`src/rtl/function_scan_pkg.sv`:
```
// Shared constants and state encoding for the function4x1 truth-table scanner.
package function_scan_pkg;

    localparam int unsigned NUM_VECTORS = 16;
    localparam int unsigned IDX_W       = 4;
    localparam int unsigned CNT_W       = 5;
    localparam int unsigned SETTLE_W    = 4;

    typedef enum logic [1:0] {
        S_IDLE   = 2'd0,
        S_SETTLE = 2'd1,
        S_SAMPLE = 2'd2,
        S_DONE   = 2'd3
    } state_t;

endpackage

```
`src/rtl/scan_settle_timer.sv`:
```
// Loadable down-counter that times the settle gap between input change and sampling.
module scan_settle_timer
    import function_scan_pkg::*;
(
    input  logic                clk,
    input  logic                rst_n,
    input  logic                load,
    input  logic                en,
    input  logic [SETTLE_W-1:0] load_val,
    output logic                zero_c
);

    logic [SETTLE_W-1:0] count;

    always_ff @(posedge clk or negedge rst_n) begin
        if (!rst_n) begin
            count <= '0;
        end else if (load) begin
            count <= load_val;
        end else if (en && count != '0) begin
            count <= count - SETTLE_W'(1);
        end
    end

    assign zero_c = (count == '0);

endmodule

```
`src/rtl/function4x1_scan_controller.sv`:
```
// Walks a 4-input function block through all 16 input codes, captures f into a
// truth table and compares it with a golden pattern latched at start.
module function4x1_scan_controller
    import function_scan_pkg::*;
#(
    parameter int unsigned SETTLE_CYCLES = 1
) (
    input  logic             clk,
    input  logic             rst_n,
    input  logic             start,
    input  logic             abort,
    input  logic [15:0]      expected,
    output logic             a,
    output logic             b,
    output logic             c,
    output logic             d,
    input  logic             f,
    output logic             busy,
    output logic             done,
    output logic [15:0]      truth_table,
    output logic             match,
    output logic [CNT_W-1:0] mismatch_count,
    output logic [IDX_W-1:0] first_fail
);

    localparam logic [SETTLE_W-1:0] SETTLE_LOAD =
        (SETTLE_CYCLES == 0) ? '0 : SETTLE_W'(SETTLE_CYCLES - 1);
    // With no settle time every step goes straight back to sampling.
    localparam state_t STEP_STATE = (SETTLE_CYCLES == 0) ? S_SAMPLE : S_SETTLE;

    state_t           state;
    state_t           state_d;
    logic [IDX_W-1:0] idx;
    logic [IDX_W-1:0] abcd;
    logic [15:0]      expected_q;
    logic             timer_load;
    logic             timer_en;
    logic             timer_zero;
    logic             last_idx;
    logic             f_miss;

    assign last_idx = (idx == IDX_W'(NUM_VECTORS - 1));
    assign f_miss   = (f != expected_q[idx]);

    scan_settle_timer u_settle_timer (
        .clk      (clk),
        .rst_n    (rst_n),
        .load     (timer_load),
        .en       (timer_en),
        .load_val (SETTLE_LOAD),
        .zero_c   (timer_zero)
    );

    // Next-state and timer control.
    always_comb begin
        state_d    = state;
        timer_load = 1'b0;
        timer_en   = 1'b0;
        case (state)
            S_IDLE: begin
                if (start && !abort) begin
                    state_d    = STEP_STATE;
                    timer_load = 1'b1;
                end
            end
            S_SETTLE: begin
                if (abort) begin
                    state_d = S_IDLE;
                end else if (timer_zero) begin
                    state_d = S_SAMPLE;
                end else begin
                    timer_en = 1'b1;
                end
            end
            S_SAMPLE: begin
                if (abort) begin
                    state_d = S_IDLE;
                end else if (last_idx) begin
                    state_d = S_DONE;
                end else begin
                    state_d    = STEP_STATE;
                    timer_load = 1'b1;
                end
            end
            S_DONE: state_d = S_IDLE;
            default: state_d = S_IDLE;
        endcase
    end

    always_ff @(posedge clk or negedge rst_n) begin
        if (!rst_n) begin
            state          <= S_IDLE;
            busy           <= 1'b0;
            done           <= 1'b0;
            idx            <= '0;
            abcd           <= '0;
            expected_q     <= '0;
            truth_table    <= '0;
            match          <= 1'b0;
            mismatch_count <= '0;
            first_fail     <= '0;
        end else begin
            state <= state_d;
            busy  <= (state_d != S_IDLE);
            done  <= (state == S_SAMPLE) && (state_d == S_DONE);
            case (state)
                S_IDLE: begin
                    if (state_d != S_IDLE) begin
                        idx            <= '0;
                        abcd           <= '0;
                        expected_q     <= expected;
                        truth_table    <= '0;
                        match          <= 1'b0;
                        mismatch_count <= '0;
                        first_fail     <= '0;
                    end
                end
                S_SETTLE: begin
                    if (abort) begin
                        abcd  <= '0;
                        match <= 1'b0;
                    end
                end
                S_SAMPLE: begin
                    if (abort) begin
                        abcd  <= '0;
                        match <= 1'b0;
                    end else begin
                        truth_table[idx] <= f;
                        if (f_miss) begin
                            mismatch_count <= mismatch_count + CNT_W'(1);
                            if (mismatch_count == '0) begin
                                first_fail <= idx;
                            end
                        end
                        // match must be valid alongside the done pulse, so fold in this sample.
                        if (last_idx) begin
                            match <= (mismatch_count == '0) && !f_miss;
                        end else begin
                            idx  <= idx + IDX_W'(1);
                            abcd <= idx + IDX_W'(1);
                        end
                    end
                end
                S_DONE: abcd <= '0;
                default: abcd <= '0;
            endcase
        end
    end

    assign a = abcd[3];
    assign b = abcd[2];
    assign c = abcd[1];
    assign d = abcd[0];

endmodule

```
`config.mk`:
```
export PLATFORM = asap7
export DESIGN_NAME = function4x1_scan_controller
export DESIGN_NICKNAME = d
export VERILOG_FILES = /design/src/rtl/function_scan_pkg.sv /design/src/rtl/scan_settle_timer.sv /design/src/rtl/function4x1_scan_controller.sv
export SDC_FILE = /design/constraint.sdc
export NUM_CORES = 1
export LEC_CHECK = 0
export BUFFER_PORTS_ARGS = -buffer_cell BUFx2_ASAP7_75t_R
export CORE_MARGIN = 3
export CORE_UTILIZATION = 50
export CORNER = TC
export CTS_CLUSTER_DIAMETER = 30
export DETAILED_ROUTE_END_ITERATION = 12
export GPL_TIMING_DRIVEN = 0
export PLACE_DENSITY_LB_ADDON = 0.12
export SYNTH_ARGS = -nofsm -noshare
export SYNTH_HDL_FRONTEND = slang
export SYNTH_SLANG_ARGS = --single-unit
```
`constraint.sdc`:
```
# times in ps, capacitances in fF
create_clock -name clk -period 510 [get_ports clk]
set_input_delay 76.5 -clock clk [delete_from_list [all_inputs] [get_ports clk]]
set_output_delay 76.5 -clock clk [all_outputs]
set_load 2 [all_outputs]
```
`asap7_excerpts/config.mk`:
```
# From asap7/config.mk (excerpt)
# The design's config.mk overrides what is set with ?=.
export DONT_USE_CELLS          = *x1p*_ASAP7* *xp*_ASAP7*
export DONT_USE_CELLS          += SDF* ICG*
export IO_PLACER_H             ?= M4
export IO_PLACER_V             ?= M5
export PLACE_DENSITY ?= 0.60
export MIN_ROUTING_LAYER       ?= M2
export MIN_CLK_ROUTING_LAYER   ?= M4
export MAX_ROUTING_LAYER       ?= M7
```
`asap7_excerpts/tech.lef`:
```
# From asap7/lef/asap7_tech_1x_201209.lef (excerpt)
LAYER M2
  TYPE ROUTING ;
  DIRECTION HORIZONTAL ;
  WIDTH 0.018 ;
  PITCH 0.045 0.036 ;
END M2
LAYER M3
  TYPE ROUTING ;
  DIRECTION VERTICAL ;
  PITCH 0.036 ;
  WIDTH 0.018 ;
END M3
LAYER M4
  TYPE ROUTING ;
  DIRECTION HORIZONTAL ;
  PITCH 0.048 ;
  WIDTH 0.024 ;
END M4
LAYER M5
  TYPE ROUTING ;
  DIRECTION VERTICAL ;
  PITCH 0.048 ;
  WIDTH 0.024 ;
END M5
LAYER M6
  TYPE ROUTING ;
  DIRECTION HORIZONTAL ;
  PITCH 0.064 ;
  WIDTH 0.032 ;
END M6
LAYER M7
  TYPE ROUTING ;
  DIRECTION VERTICAL ;
  PITCH 0.064 ;
  WIDTH 0.032 ;
  TYPE ROUTING ;
  DIRECTION VERTICAL ;
END M7
# From asap7/lef/asap7sc7p5t_28_R_1x_220121a.lef (excerpt)
SITE asap7sc7p5t
  CLASS CORE ;
  SIZE 0.054 BY 0.270 ;
END asap7sc7p5t
```
`asap7_excerpts/setRC.tcl`:
```
# From asap7/setRC.tcl (excerpt)
# kohm/um and fF/um, for estimates until the routed wires are extracted.
set_layer_rc -layer M2 -resistance 4.62311E-02 -capacitance 1.84542E-01
set_layer_rc -layer M3 -resistance 3.63251E-02 -capacitance 1.53955E-01
set_layer_rc -layer M4 -resistance 2.03083E-02 -capacitance 1.89434E-01
set_layer_rc -layer M5 -resistance 1.93005E-02 -capacitance 1.71593E-01
set_layer_rc -layer M6 -resistance 1.18619E-02 -capacitance 1.76146E-01
set_layer_rc -layer M7 -resistance 1.25311E-02 -capacitance 1.47030E-01
set_wire_rc -signal -resistance 3.23151E-02 -capacitance 1.73323E-01
set_wire_rc -clock -resistance 5.13971E-02 -capacitance 1.44549E-01
```
`asap7_excerpts/cells.lib`:
```
/* Excerpt of the cell library that the flow read, with its values unchanged. Cells: for some kinds
   of gate, the type with the most total area after synthesis of run 1. Some cells of the worst
   setup path after layout of run 1 are included. Some of that path's arcs have their delay table,
   with only the index points near the path's slews and loads. Of an arc's conditions, only those
   that set its delay on the path are kept. Units and nominal conditions, the same in each file, are
   given once. Everything else is left out. */
/* asap7/lib/NLDM/asap7sc7p5t_AO_RVT_TT_nldm_211120.lib.gz */
library (asap7sc7p5t_AO_RVT_TT_nldm_211120) {
  delay_model : table_lookup;
  capacitive_load_unit (1,ff);
  leakage_power_unit : "1pW";
  time_unit : "1ps";
  voltage_unit : "1V";
  nom_temperature : 25;
  nom_voltage : 0.7;
  operating_conditions (PVT_0P7V_25C) {
    process : 1;
    temperature : 25;
    voltage : 0.7;
  }
  lu_table_template (delay_template_7x7_x1) {
    variable_1 : input_net_transition;
    variable_2 : total_output_net_capacitance;
  }
  cell (AO21x1_ASAP7_75t_R) {
    area : 0.08748;
    leakage_power () {
      value : 121.333;
    }
    pin (Y) {
      direction : output;
      function : "(A1 * A2) + (B)";
      timing () {
        related_pin : "A2";
        timing_sense : positive_unate;
        timing_type : combinational;
        cell_fall (delay_template_7x7_x1) {
          index_1 ("20, 40");
          index_2 ("2.88, 5.76, 11.52");
          values ( \
            "31.5679, 41.2373, 60.0472", \
            "36.8163, 46.514, 65.2414" \
          );
        }
      }
      timing () {
        related_pin : "B";
        timing_sense : positive_unate;
        timing_type : combinational;
        when : "(!A1 * A2)";
        cell_rise (delay_template_7x7_x1) {
          index_1 ("20, 40");
          index_2 ("0.72, 1.44, 2.88");
          values ( \
            "18.483, 21.5831, 27.4473", \
            "22.6296, 25.7789, 31.7062" \
          );
        }
      }
    }
    pin (A1) {
      direction : input;
      capacitance : 0.556025;
      rise_capacitance : 0.556025;
      fall_capacitance : 0.547479;
    }
    pin (A2) {
      direction : input;
      capacitance : 0.57002;
      rise_capacitance : 0.57002;
      fall_capacitance : 0.56961;
    }
    pin (B) {
      direction : input;
      capacitance : 0.570737;
      rise_capacitance : 0.56451;
      fall_capacitance : 0.570737;
    }
  }
  cell (AO32x1_ASAP7_75t_R) {
    area : 0.11664;
    pin (Y) {
      direction : output;
      function : "(A1 * A2 * A3) + (B1 * B2)";
      timing () {
        related_pin : "B1";
        timing_sense : positive_unate;
        timing_type : combinational;
        when : "(A1 * A2 * !A3 * B2)";
        cell_rise (delay_template_7x7_x1) {
          index_1 ("5, 10, 20");
          index_2 ("0.72, 1.44");
          values ( \
            "22.8149, 26.7738", \
            "24.3975, 28.3548", \
            "27.4928, 31.416" \
          );
        }
      }
    }
    pin (A1) {
      direction : input;
      capacitance : 0.502399;
      rise_capacitance : 0.498511;
      fall_capacitance : 0.502399;
    }
    pin (A2) {
      direction : input;
      capacitance : 0.416872;
      rise_capacitance : 0.416872;
      fall_capacitance : 0.413182;
    }
    pin (A3) {
      direction : input;
      capacitance : 0.465327;
      rise_capacitance : 0.465327;
      fall_capacitance : 0.461051;
    }
    pin (B1) {
      direction : input;
      capacitance : 0.443051;
      rise_capacitance : 0.443051;
      fall_capacitance : 0.443037;
    }
    pin (B2) {
      direction : input;
      capacitance : 0.401133;
      rise_capacitance : 0.401133;
      fall_capacitance : 0.395474;
    }
  }
}
/* asap7/lib/NLDM/asap7sc7p5t_INVBUF_RVT_TT_nldm_220122.lib.gz */
library (asap7sc7p5t_INVBUF_RVT_TT_nldm_211120) {
  lu_table_template (delay_template_7x7_x1) {
    variable_1 : input_net_transition;
    variable_2 : total_output_net_capacitance;
  }
  cell (BUFx8_ASAP7_75t_R) {
    area : 0.17496;
    pin (Y) {
      direction : output;
      function : "A";
      timing () {
        related_pin : "A";
        timing_sense : positive_unate;
        timing_type : combinational;
        cell_fall (delay_template_7x7_x1) {
          index_1 ("40, 80");
          index_2 ("5.76, 11.52");
          values ( \
            "37.6491, 41.2412", \
            "49.4012, 53.2078" \
          );
        }
      }
    }
    pin (A) {
      direction : input;
      capacitance : 0.852045;
      rise_capacitance : 0.852045;
      fall_capacitance : 0.850973;
    }
  }
  cell (INVx1_ASAP7_75t_R) {
    area : 0.04374;
    leakage_power () {
      value : 51.1588;
    }
    pin (Y) {
      direction : output;
      function : "!A";
      timing () {
        related_pin : "A";
        timing_sense : negative_unate;
        timing_type : combinational;
        cell_rise (delay_template_7x7_x1) {
          index_1 ("20, 40, 80, 160");
          index_2 ("2.88, 5.76");
          values ( \
            "21.1646, 32.4575", \
            "28.2361, 39.9619", \
            "38.7407, 54.3196", \
            "53.061, 74.7708" \
          );
        }
      }
    }
    pin (A) {
      direction : input;
      capacitance : 0.619928;
      rise_capacitance : 0.619928;
      fall_capacitance : 0.619647;
    }
  }
}
/* asap7/lib/NLDM/asap7sc7p5t_SEQ_RVT_TT_nldm_220123.lib */
library (asap7sc7p5t_SEQ_RVT_TT_nldm_220123) {
  lu_table_template (delay_template_7x7) {
    variable_1 : input_net_transition;
    variable_2 : total_output_net_capacitance;
  }
  cell (DFFASRHQNx1_ASAP7_75t_R) {
    area : 0.37908;
    leakage_power () {
      value : 288.555;
    }
    pin (QN) {
      direction : output;
      function : "IQN";
      timing () {
        related_pin : "CLK";
        timing_sense : non_unate;
        timing_type : rising_edge;
        cell_fall (delay_template_7x7) {
          index_1 ("20, 40, 80");
          index_2 ("5.76, 11.52");
          values ( \
            "85.7377, 107.359", \
            "91.4094, 113.046", \
            "99.6339, 121.274" \
          );
        }
      }
    }
    pin (CLK) {
      direction : input;
      capacitance : 0.462899;
      rise_capacitance : 0.462899;
      fall_capacitance : 0.461096;
    }
    pin (D) {
      direction : input;
      capacitance : 0.561679;
      rise_capacitance : 0.561679;
      fall_capacitance : 0.558755;
    }
    pin (RESETN) {
      direction : input;
      capacitance : 0.73979;
      rise_capacitance : 0.73979;
      fall_capacitance : 0.737324;
    }
    pin (SETN) {
      direction : input;
      capacitance : 1.07945;
      rise_capacitance : 1.07724;
      fall_capacitance : 1.07945;
    }
    ff (IQN,IQNN) {
      clear : "!SETN";
      clocked_on : "CLK";
      next_state : "!D";
      preset : "!RESETN";
    }
  }
}
/* asap7/lib/NLDM/asap7sc7p5t_SIMPLE_RVT_TT_nldm_211120.lib.gz */
library (asap7sc7p5t_SIMPLE_RVT_TT_nldm_211120) {
  lu_table_template (delay_template_7x7_x1) {
    variable_1 : input_net_transition;
    variable_2 : total_output_net_capacitance;
  }
  cell (AND2x2_ASAP7_75t_R) {
    area : 0.08748;
    leakage_power () {
      value : 149.786;
    }
    pin (Y) {
      direction : output;
      function : "(A * B)";
    }
    pin (A) {
      direction : input;
      capacitance : 0.483326;
      rise_capacitance : 0.483326;
      fall_capacitance : 0.470103;
    }
    pin (B) {
      direction : input;
      capacitance : 0.526322;
      rise_capacitance : 0.526025;
      fall_capacitance : 0.526322;
    }
  }
  cell (OR2x2_ASAP7_75t_R) {
    area : 0.08748;
    pin (Y) {
      direction : output;
      function : "(A) + (B)";
      timing () {
        related_pin : "B";
        timing_sense : positive_unate;
        timing_type : combinational;
        cell_fall (delay_template_7x7_x1) {
          index_1 ("10, 20, 40");
          index_2 ("2.88, 5.76");
          values ( \
            "27.5225, 33.2169", \
            "30.7461, 36.4453", \
            "36.7419, 42.4701" \
          );
        }
      }
    }
    pin (A) {
      direction : input;
      capacitance : 0.506717;
      rise_capacitance : 0.495458;
      fall_capacitance : 0.506717;
    }
    pin (B) {
      direction : input;
      capacitance : 0.520764;
      rise_capacitance : 0.520764;
      fall_capacitance : 0.519559;
    }
  }
}
```
; Cells and area after synthesis of run 1, for the excerpt's cell types
[synth_cell_usage]
columns = lib_cell, n, area_um2
row1 = DFFASRHQNx1, 58, 21.987
row2 = AO21x1, 58, 5.074
row3 = INVx1, 52, 2.274
row4 = AND2x2, 23, 2.012
row5 = AO32x1, 7, 0.816
row6 = BUFx8, 3, 0.525
row7 = OR2x2, 6, 0.525
row8 = types not in the excerpt (28), 125, 12.903
row9 = all cells, 332, 46.117

; Slew, load and delay along the final worst setup path of run 1
; Loads are pin plus wire capacitance. Wire resistance can move a delay away from a plain table lookup.
[layout_launch]
kind = reg2reg
launch_clock_arrival_ps = 60.3
[layout_arcs]
columns = lib_cell, pins, edge_in_out, input_wire_delay_ps, input_transition_ps, output_load_fF, arc_delay_ps, t_out_ps
row1 = DFFASRHQNx1, CLK->QN, rise->fall, 0.0, 29.3, 5.78, 88.0, 148.3
row2 = BUFx8, A->Y, fall->fall, 0.7, 58.3, 7.71, 44.1, 193.0
row3 = OR3x1, B->Y, fall->fall, 0.7, 16.6, 3.95, 43.4, 237.0
row4 = OR2x2, B->Y, fall->fall, 0.3, 34.6, 3.80, 36.8, 274.1
row5 = AO21x1, A2->Y, fall->fall, 0.3, 20.1, 6.30, 42.2, 316.6
row6 = INVx1, A->Y, fall->rise, 1.1, 49.5, 3.00, 31.2, 348.8
row7 = AO21x1, B->Y, rise->rise, 0.2, 37.7, 1.29, 24.6, 373.6
row8 = AO32x1, B1->Y, rise->rise, 0.1, 16.5, 0.68, 26.2, 399.9
[layout_capture]
arrival_ps = 399.9
required_ps = 554.2
slack_ps = 154.3

==> impl_results.md, run 1 <==
* Finish-stage setup viols at 0
* Net Switching at ~170 uW
* Placement Rows at 34
* Residual DRC count at 0
* Crit share post-route at 69.75%
* Post-CTS setup buffers at 0
* Grt ovf at 0
* Reg2Reg Capture Point: truth_table[7]
* Worst-Skew Late Latency at 61 ps
* Maximum clock rate at 2811 MHz
* Most frequent cells in the layout: BUFx2, AO21x1, DFFASRHQNx1, TIEHIx1, INVx1
* Vias in the first global route at slightly above 3k
* Clk buf depth at 2
* CP most frequent cell: AO21x1
* PortBufs at 52
* I/O Pins at 53
* Post-route ant nets at 0
* Critical-path cell list: BUFx8, OR3x1, OR2x2, AO21x1, INVx1, AO21x1, AO32x1
* Syn Inst Count at 332
* CP startpoint kind: register
* Worst Setup EP: truth_table[7]
* R2r worst-path depth at 7
* Sequential element share of the synthesized area at a little under half
* Global routing's busiest layer: M2
* GR M3 Demand/Resource at 9.670%
* Die Span Y at around 16 um
* Clock power share at between 10% and 20%
* Setup TNS at 0 ps
* Most common cell after layout, fill and taps aside: BUFx2
* Area delta synth->final at 20.93%
* # diodes at 0
* CTS tree: built
* Crit end category: register
* Leak pwr at roughly 0.044 uW
* Routed WL at between 900 and 1000 um
* Register area at around 22 um2
* Critical Path Max Stage Delay at 88 ps
* Post-Syn Area per Cell at roughly 0.14 um2
* Multi-input gate area at ~20 um2
* Ys Warns at 1
* Max-Cap Viols at 0
* Initial core utilization at a little over half
* Total CTS buffers at 9
* Slowest cell on crit path: DFFASRHQNx1
* DIE AREA at 243.5 um2
* Internal power at roughly 260 uW
* Worst reg-to-reg setup slack at 154 ps
* Power per Cell Area at approximately 7800 nW/um2
* Mapped Area at 46.12 um2
* Worst path required time at 554 ps
* Post-CTS Hold Fix Bufs at 0
* Vias/cell at ~6.4
* Vias at between 3k and 4k
* GRT M2 Usage at roughly a tenth
* Setup crit start: idx[1]
* Root Buffer: BUFx2
* H-tree Lvls at 3
* R2R Path Start: idx[1]
* Core ar. at approximately 88 um2
* Crit path time final at ~360 ps
* Final Hold Fails at 0
* Total GRT Usage at under 10%
* Clock Pin Slew Worst Setup and Hold Paths at 30 ps
* Nets at 473
* Final core occ at 63.56%
* Resize count post-CTS at 0
* Tightest Pin Transition at 251.5 ps
* Status: completed
* Share of cells above drive strength 1 at ~30%
* Clk_skew at approximately 5.5 ps
* DR iter-0 viols at between 60 and 70
* Clock Sinks at 58
* Synth Flop Type: DFFASRHQNx1
* Unrepaired setup endpoints after global routing: false
* Fillers at roughly 510
* Die extent in x at approximately 16 um
* FFs w/ async S/R, synth at 100.0%
* WL per Instance at 1.874 um
* Reg power frac at between 30% and 40%
* #FFs+latches synth at between 50 and 60
* Arrival time at the worst endpoint at between 300 and 400 ps
* DR pass1 iterations at 4
* M4 capacity usage during global routing at 2.203%
* Gp weighted congestion at between 0.5 and 0.6
* Layout Cells excl Fill at ~530
* Max Slew Vio Count at 0
* Sw Ratio at about two fifths
* Dpl cells at 509
* CP Class: reg -> reg
* HPWL Detailed at around 780 um
* Relative slew slack at 21.40%
* Worst vdd ir at between 0.0015 and 0.002 V
* Largest net degree at the start of global routing at 59
* Logic gate share of total power at 43.3%
* Distinct cell type count after synthesis at 35
* Worst hold-check path type: in -> reg
* CP Max Fanout at 10
* First-pass GRT wire length at 1559 um
==> how the worst min path moves through the flow <==
| stage | from | slack, ps | to | depth (start not counted) |
|---|---|---|---|---|
| after detailed placement | u_settle_timer.count[3] | 55 | u_settle_timer.count[3] | 1 |
| after floorplan | u_settle_timer.count[3] | 53 | u_settle_timer.count[3] | 1 |
| after CTS | expected[1] | 28 | expected_q[1] | 2 |
| final | expected[13] | 31 | expected_q[13] | 2 |
| after global routing | expected[1] | 25 | expected_q[1] | 2 |
| after global placement | u_settle_timer.count[3] | 55 | u_settle_timer.count[3] | 1 |
==> layout make-up <==
type | instances | area share (%)
flip-flops and latches | 58 | 39.42
clock buffers | 12 | 1.935
tie cells | 58 | 4.549
multi-input cells | 205 | 35.82
well taps | 68 | 3.556
clock inverters | 4 | 0.5490
inverters | 52 | 4.078
plain buffers | 16 | 3.294
repair buffers | 52 | 6.797
==> cell families after synthesis <==
logic type                synth area share [%]
AOI/OAI and AO/OA                        23.43
and+or+nand+nor                          19.54
buffers and inverters                    8.916
DFF                                      47.68
xor gates and xnor gates                0.3478
other                                  0.09485
==> worst max-delay path: cells and delay by family (launching register included) <==
family / cells / cell delay [ps]
compound gates: 3 / 93
flops: 1 / 88
simple gates: 2 / 80
buf+inv: 2 / 75
==> power groups by stage <==
| stage | Combinational, uW | Sequential (uW) | Clock [uW] |
|---|---|---|---|
| 2_1_floorplan | 158 | 161 | 0 |
| 3_3_place_gp | 186 | 163 | 0 |
| 3_5_place_dp | 187 | 164 | 0 |
| 4_1_cts | 188 | 160 | 87.0 |
| 5_1_grt | 198 | 162 | 91.1 |
| 6_report | 188 | 160 | 85.9 |
==> flip-flops by register name, summed over array words and instances (netlist names), 2 cells and up <==
register / cells
abcd: 4
expected_q: 16
first_fail: 4
idx: 4
mismatch_count: 5
state: 2
truth_table: 16
u_settle_timer.count: 4
==> synth_stat cells, drive strengths merged (2+ instances only) <==
master	number	area (um2)
AO21	59	5.176
BUF	16	1.837
OR3	2	0.1750
OA211	8	0.9331
NOR2	17	1.487
AOI21	10	1.166
NAND2	21	1.837
OA33	2	0.2916
INV	52	2.274
AND2	25	2.333
OR4	3	0.3208
AND4	4	0.4082
OR2	7	0.6415
OAI21	12	1.400
AND3	12	1.064
AO32	8	0.9477
DFFASRHQN	58	21.99
OA21	7	0.7144
AND5	5	0.5832
==> per-stage QoR <==
step	setup WS, ps	total power (uW)	hold slack (ps)	instance area, um2
6_report	154.3	433.6	30.63	55.77
5_1_grt	141.8	450.8	25.10	55.77
4_1_cts	152.8	435.3	28.46	55.77
3_5_place_dp	158.3	351.2	55.16	54.38
3_3_place_gp	160.0	349.5	55.17	54.38
2_1_floorplan	179.8	319.6	53.25	48.61
==> layer usage <==
layer | vias up | share of wire (%) | wire (um)
M5 | 0 | 4.2 | 41
M7 | - | 0 | 0
M6 | 0 | 0 | 0
M2 | 1851 | 37 | 360
M3 | 183 | 49 | 478
M4 | 43 | 10 | 103
M1 | 1294 | - | -
Note: power is estimated with default switching activity, not from simulation.
==> run 2: changes to the inputs <==
clock period = 350 ps   (was 510 ps; I/O delays follow)
==> impl_results.md, run 2 (same netlist as run 1, synthesis figures left out) <==
* Final Hold Fails at 0
* Area delta synth->final at 21.37%
* Clk_skew at roughly 5.3 ps
* Total CTS buffers at 9
* # diodes at 0
* Dpl cells at slightly above 500
* PortBufs at 52
* Setup TNS at 0 ps
* Fillers at 514
* Initial core utilization at 52.56%
* H-tree Lvls at 3
* DIE AREA at about 240 um2
* Gp weighted congestion at between 0.5 and 0.6
* Clock Pin Slew Worst Setup and Hold Paths at approximately 30 ps
* Nets at approximately 480
* Max-Cap Viols at 0
* Most frequent cells in the layout: BUFx2, DFFASRHQNx1, TIEHIx1, AO21x1, INVx1
* Design Power at between 600 and 700 uW
* Worst vdd ir at approximately 0.0029 V
* Total GRT Usage at 4.962%
* Max Slew Vio Count at 0
* HPWL Detailed at 781.6 um
* GR M3 Demand/Resource at 9.730%
* Relative slew slack at about a fifth
* Worst hold-check path type: in -> reg
* Root Buffer: BUFx2
* Vias/cell at around 6.4
* Critical-path cell list: BUFx12f, NAND2x1, OA211x2, OA33x2, AND3x1, OAI21x1, BUFx6f, AND2x4, AO32x2
* CP top delay family: compound AO/OA/AOI/OAI gates
* Crit end category: register
* DR iter-0 viols at 76
* Final WS setup at roughly 9.6 ps
* Slowest cell on crit path: DFFASRHQNx1
* Die Span Y at between 15 and 20 um
* Post-CTS Hold Fix Bufs at 0
* Worst path required time at about 400 ps
* Finish-stage setup viols at 0
* CP startpoint kind: register
* Post-route ant nets at 0
* Clk buf depth at 2
* Grt ovf at 0
* Core ar. at between 80 and 90 um2
* Share of cells above drive strength 1 at 30.94%
* Tightest Pin Transition at 251.6 ps
* GRT M2 Usage at about a tenth
* Vias in the first global route at ~3k
* Worst-Skew Late Latency at approximately 60 ps
* Vias at approximately 3.4k
* Worst slack at placement at -1.698 ps
* CP Max Fanout at 10
* Crit share post-route at 97.26%
* Clock Sinks at 58
* Biggest regs: expected_q (16), truth_table (16), mismatch_count (5)
* Crit path time final at ~340 ps
* CP Class: reg -> reg
* I/O Pins at 53
* Arrival time at the worst endpoint at roughly 380 ps
* Global routing's busiest layer: M2
* Most common cell after layout, fill and taps aside: BUFx2
* CTS tree: built
* Status: completed
* Maximum clock rate at 2938 MHz
* First-pass GRT wire length at between 1500 and 2000 um
* Die extent in x at 15.60 um
* Routed WL at roughly 1000 um
* WL per Instance at between 1.5 and 2 um
* Unrepaired setup endpoints after global routing: true
* Layout Cells excl Fill at 527
* Largest net degree at the start of global routing at 59
* Residual DRC count at 0
* Critical Path Max Stage Delay at between 80 and 90 ps
* Power per Cell Area at about 11000 nW/um2
* Leak pwr at between 0.04 and 0.05 uW
* Placement Rows at 34
* M4 capacity usage during global routing at approximately 2.2%
* DR pass1 iterations at 4
* Buf/Inv on CP at 2
-- run 2: cell types whose count changed in the layout (fill, tap and decap cells not counted), sizes merged --
cell / change
BUF: +2
-- run 2: metal layers --
layer  routed length (um)  part of all wire [%]  vias up
M4                    102                    10       43
M5                     41                   4.2        0
M3                    480                    49      187
M7                      0                     0        -
M1                      -                     -     1298
M6                      0                     0        0
M2                    359                    36     1855
-- run 2: report_power, final --
part	internal (uW)	switching [uW]	leakage, uW	total, uW
Combinational	130	146	0.0338	276
Sequential	203	30.1	0.00873	233
Clock	52.2	72.9	0.00149	125
Total	385	249	0.0440	634
-- run 2: cell type report --
cell class / instances / area, um2 / share of cell area, %
clock buffer: 12 / 1.079 / 1.928
clock inverter: 4 / 0.3062 / 0.5470
tie: 58 / 2.537 / 4.532
inverter: 52 / 2.289 / 4.090
timing repair buffer: 54 / 3.966 / 7.085
multi-input combinational: 205 / 19.99 / 35.71
sequential: 58 / 21.99 / 39.28
buffer: 16 / 1.837 / 3.282
tap: 68 / 1.983 / 3.543
-- run 2: path summary, 6_finish.rpt --
path / endpoint / slack [ps] / from / depth (start not counted)
max in group asynchronous: expected_q[9] / 259 / rst_n / 1
min in group asynchronous: mismatch_count[3] / 35 / rst_n / 1
hold reg to reg: u_settle_timer.count[3] / 54 / u_settle_timer.count[3] / 1
hold / removal: expected_q[13] / 6 / expected[13] / 2
setup reg to reg: mismatch_count[1] / 10 / idx[1] / 9
setup / recovery: mismatch_count[1] / 10 / idx[1] / 9
-- run 2: timing repair --
item	CTS	global route
setup buffers	1	1
gates cloned	0	0
setup endpoints to repair	2	7
pin swaps	0	1
gates resized for setup	0	2
-- run 2: metrics by stage --
stage                     hold slack, ps  area, um2  utilization (%)
after floorplan                    31.34      48.61                -
after global placement             55.17      54.38            61.98
after detailed placement           55.16      54.38            61.98
after CTS                          4.463      55.86            63.66
after global routing               1.100      55.97            63.79
final                              6.476      55.97            63.79
-- run 2: worst register-to-register path, delay by kind of cell, from the launching register on --
kind	cells	stage delay (ps)
compound gates	4	130
buf+inv	2	60
flops	1	80
simple gates	3	55
==> run 3: changes to the inputs <==
CTS_CLUSTER_DIAMETER = 20   (was 30)
SYNTH_HIERARCHICAL = 1   (was default)
SYNTH_MINIMUM_KEEP_SIZE = 0   (was default)
==> impl_results.md, run 3 <==
* Residual DRC count at 0
* Critical-path cell list: BUFx3, BUFx2, NAND2x1, OA211x2, OA33x2, AND3x2, OA21x2, BUFx6f, OR4x1, OAI21x1
* Die Span Y at ~16 um
* Critical Path Max Stage Delay at between 60 and 70 ps
* #FFs+latches synth at slightly below 60
* Slowest cell on crit path: DFFASRHQNx1
* Core ar. at between 90 and 100 um2
* CP startpoint kind: register
* Clock Pin Slew Worst Setup and Hold Paths at approximately 30 ps
* Synth Flop Type: DFFASRHQNx1
* Area delta synth->final at 21.21%
* Worst hold-check path type: in -> reg
* Initial core utilization at a little over half
* Post-CTS Hold Fix Bufs at 0
* Total CTS buffers at 9
* Area contributors post-synth: DFFASRHQNx1, AO21x1, NAND2x1, INVx1, AO32x1
* HPWL Detailed at about 780 um
* Sequential element share of the synthesized area at approximately 46%
* Final Hold Fails at 0
* WL per Instance at roughly 1.9 um
* Gp weighted congestion at between 0.5 and 0.6
* Final WS setup at just under 7 ps
* Fillers at 560
* PortBufs at 50
* Status: completed
* Biggest regs: expected_q (16), truth_table (16), mismatch_count (5)
* Clock Sinks at 58
* R2r worst-path depth at 10
* Crit share post-route at between 90% and 100%
* Clk_skew at 5.932 ps
* Most frequent cell after synthesis: DFFASRHQNx1
* CP Class: reg -> reg
* Largest net degree at the start of global routing at 59
* Most frequent cells in the layout: BUFx2, DFFASRHQNx1, TIEHIx1, INVx1, AO21x1
* DR iter-0 viols at 82
* Share of cells above drive strength 1 at between 30% and 40%
* First-pass GRT wire length at 1622 um
* Largest area contributor in the netlist: DFFASRHQNx1
* Setup crit start: idx[1]
* # diodes at 0
* Vias at roughly 3.6k
* Power per Cell Area at roughly 8000 nW/um2
* Maximum clock rate at a little under 3000 MHz
* Dpl cells at around 530
* Ys Warns at 33
* Unrepaired setup endpoints after global routing: false
* Hold Path End: expected_q[13]
* FFs w/ async S/R, synth at 100.0%
* Finish-stage setup viols at 0
* Total GRT Usage at between 5 and 6%
* Nets at slightly below 500
* Reg2Reg Capture Point: mismatch_count[0]
* DIE AREA at approximately 250 um2
* Worst path required time at 391 ps
* Root Buffer: BUFx2
* Tightest Pin Transition at ~250 ps
* Crit path time final at roughly 340 ps
* Crit end category: register
* Final core occ at 63.24%
* DR pass1 iterations at 4
* Mapped Area at roughly 48 um2
* Relative slew slack at around 23%
* Distinct cell type count after synthesis at 38
* Cells on Worst Hold Path at 2
* Placement Rows at 35
* R2R Path Start: idx[1]
* Clk buf depth at 2
* Arrival time at the worst endpoint at ~380 ps
* Die extent in x at between 15 and 20 um
* Most common cell after layout, fill and taps aside: BUFx2
* Max Slew Vio Count at 0
* H-tree Lvls at 3
* Post-route ant nets at 0
* Worst slack at placement at -23.46 ps
* CP Max Fanout at 8
* CTS tree: built
* Worst reg-to-reg setup slack at between 6 and 7 ps
* Post-Syn Area per Cell at 0.1369 um2
* Grt ovf at 0
* WHS at approximately 7.8 ps
* Vias/cell at about 6.5
* Top-area cell type share of the netlist area at ~46%
* I/O Pins at 53
* Worst-Skew Late Latency at between 60 and 70 ps
* Hold Startpoint: expected[13]
* Commonest cells post-synth: DFFASRHQNx1, INVx1, AO21x1
* Max-Cap Viols at 0
* Routed WL at around 1000 um
* Worst vdd ir at around 0.0024 V
* Leak pwr at roughly 0.045 uW
* Layout Cells excl Fill at 548
* Vias in the first global route at 3246
* Syn Inst Count at 350
==> run 3: how the worst max path moves through the flow <==
stage	endpoint	slack, ps	depth (start not counted)
2_1_floorplan	u_settle_timer/count[0]	4	10
3_3_place_gp	u_settle_timer/count[0]	-22	10
3_5_place_dp	u_settle_timer/count[0]	-23	10
4_1_cts	mismatch_count[0]	7	10
5_1_grt	mismatch_count[0]	0.4	10
6_report	mismatch_count[0]	7	10
==> run 3: where the power goes <==
part	switching, uW	internal [uW]
clock	68.6	67.7
combinational	72.4	64.8
sequential	22.0	168
total	163	301
==> run 3: area by class of cell <==
cell class              instances  area, um2  area share (%)
plain buffers                  19      1.895           3.263
clock buffers                  14      1.429           2.460
clock inverters                 1    0.08748          0.1506
inverters                      56      2.508           4.317
multi-input cells             213      21.36           36.77
flip-flops and latches         58      21.99           37.85
well taps                      70      2.041           3.514
tie cells                      62      2.712           4.669
repair buffers                 55      4.068           7.003
==> run 3: cell families (layout without fill, tap and decap cells) <==
kind of cell,count (synthesis),in the layout,synth area share [%]
other,3,62,0.2738
buffers and inverters,76,145,9.309
flip-flops,58,58,45.88
AO/OA/AOI/OAI,101,101,22.54
XOR/XNOR,1,1,0.3347
AND/OR/NAND/NOR,111,111,21.66
==> run 3: repair_timing <==
item                       in CTS  in global routing
gates resized for setup         2                  0
setup endpoints to repair       3                  1
cloned                          0                  1
setup buffers                   3                  1
==> run 3: worst max-delay path: cells and delay by family, from the launching register on <==
kind	cells	cell delay, ps
buffers and inverters	3	71
AO/OA/AOI/OAI	4	113
AND/OR/NAND/NOR	3	73
flip-flops	1	63
==> run 3: layer usage <==
| metal | wire length (um) | vias up | global-route usage, % |
|---|---|---|---|
| M1 | - | 1381 | - |
| M2 | 384 | 1921 | 11.29 |
| M3 | 474 | 229 | 9.287 |
| M4 | 124 | 42 | 2.508 |
| M5 | 39 | 0 | 1.410 |
| M6 | 0 | 0 | 0 |
| M7 | 0 | - | 0 |
==> run 3: through the flow <==
stage	setup TNS [ps]	area, um2	power [uW]
after floorplan	0	50.51	308.0
after global placement	-62.46	56.19	328.6
after detailed placement	-64.42	56.19	331.2
after CTS	0	57.93	465.3
after global routing	0	58.09	480.7
final	0	58.09	463.8
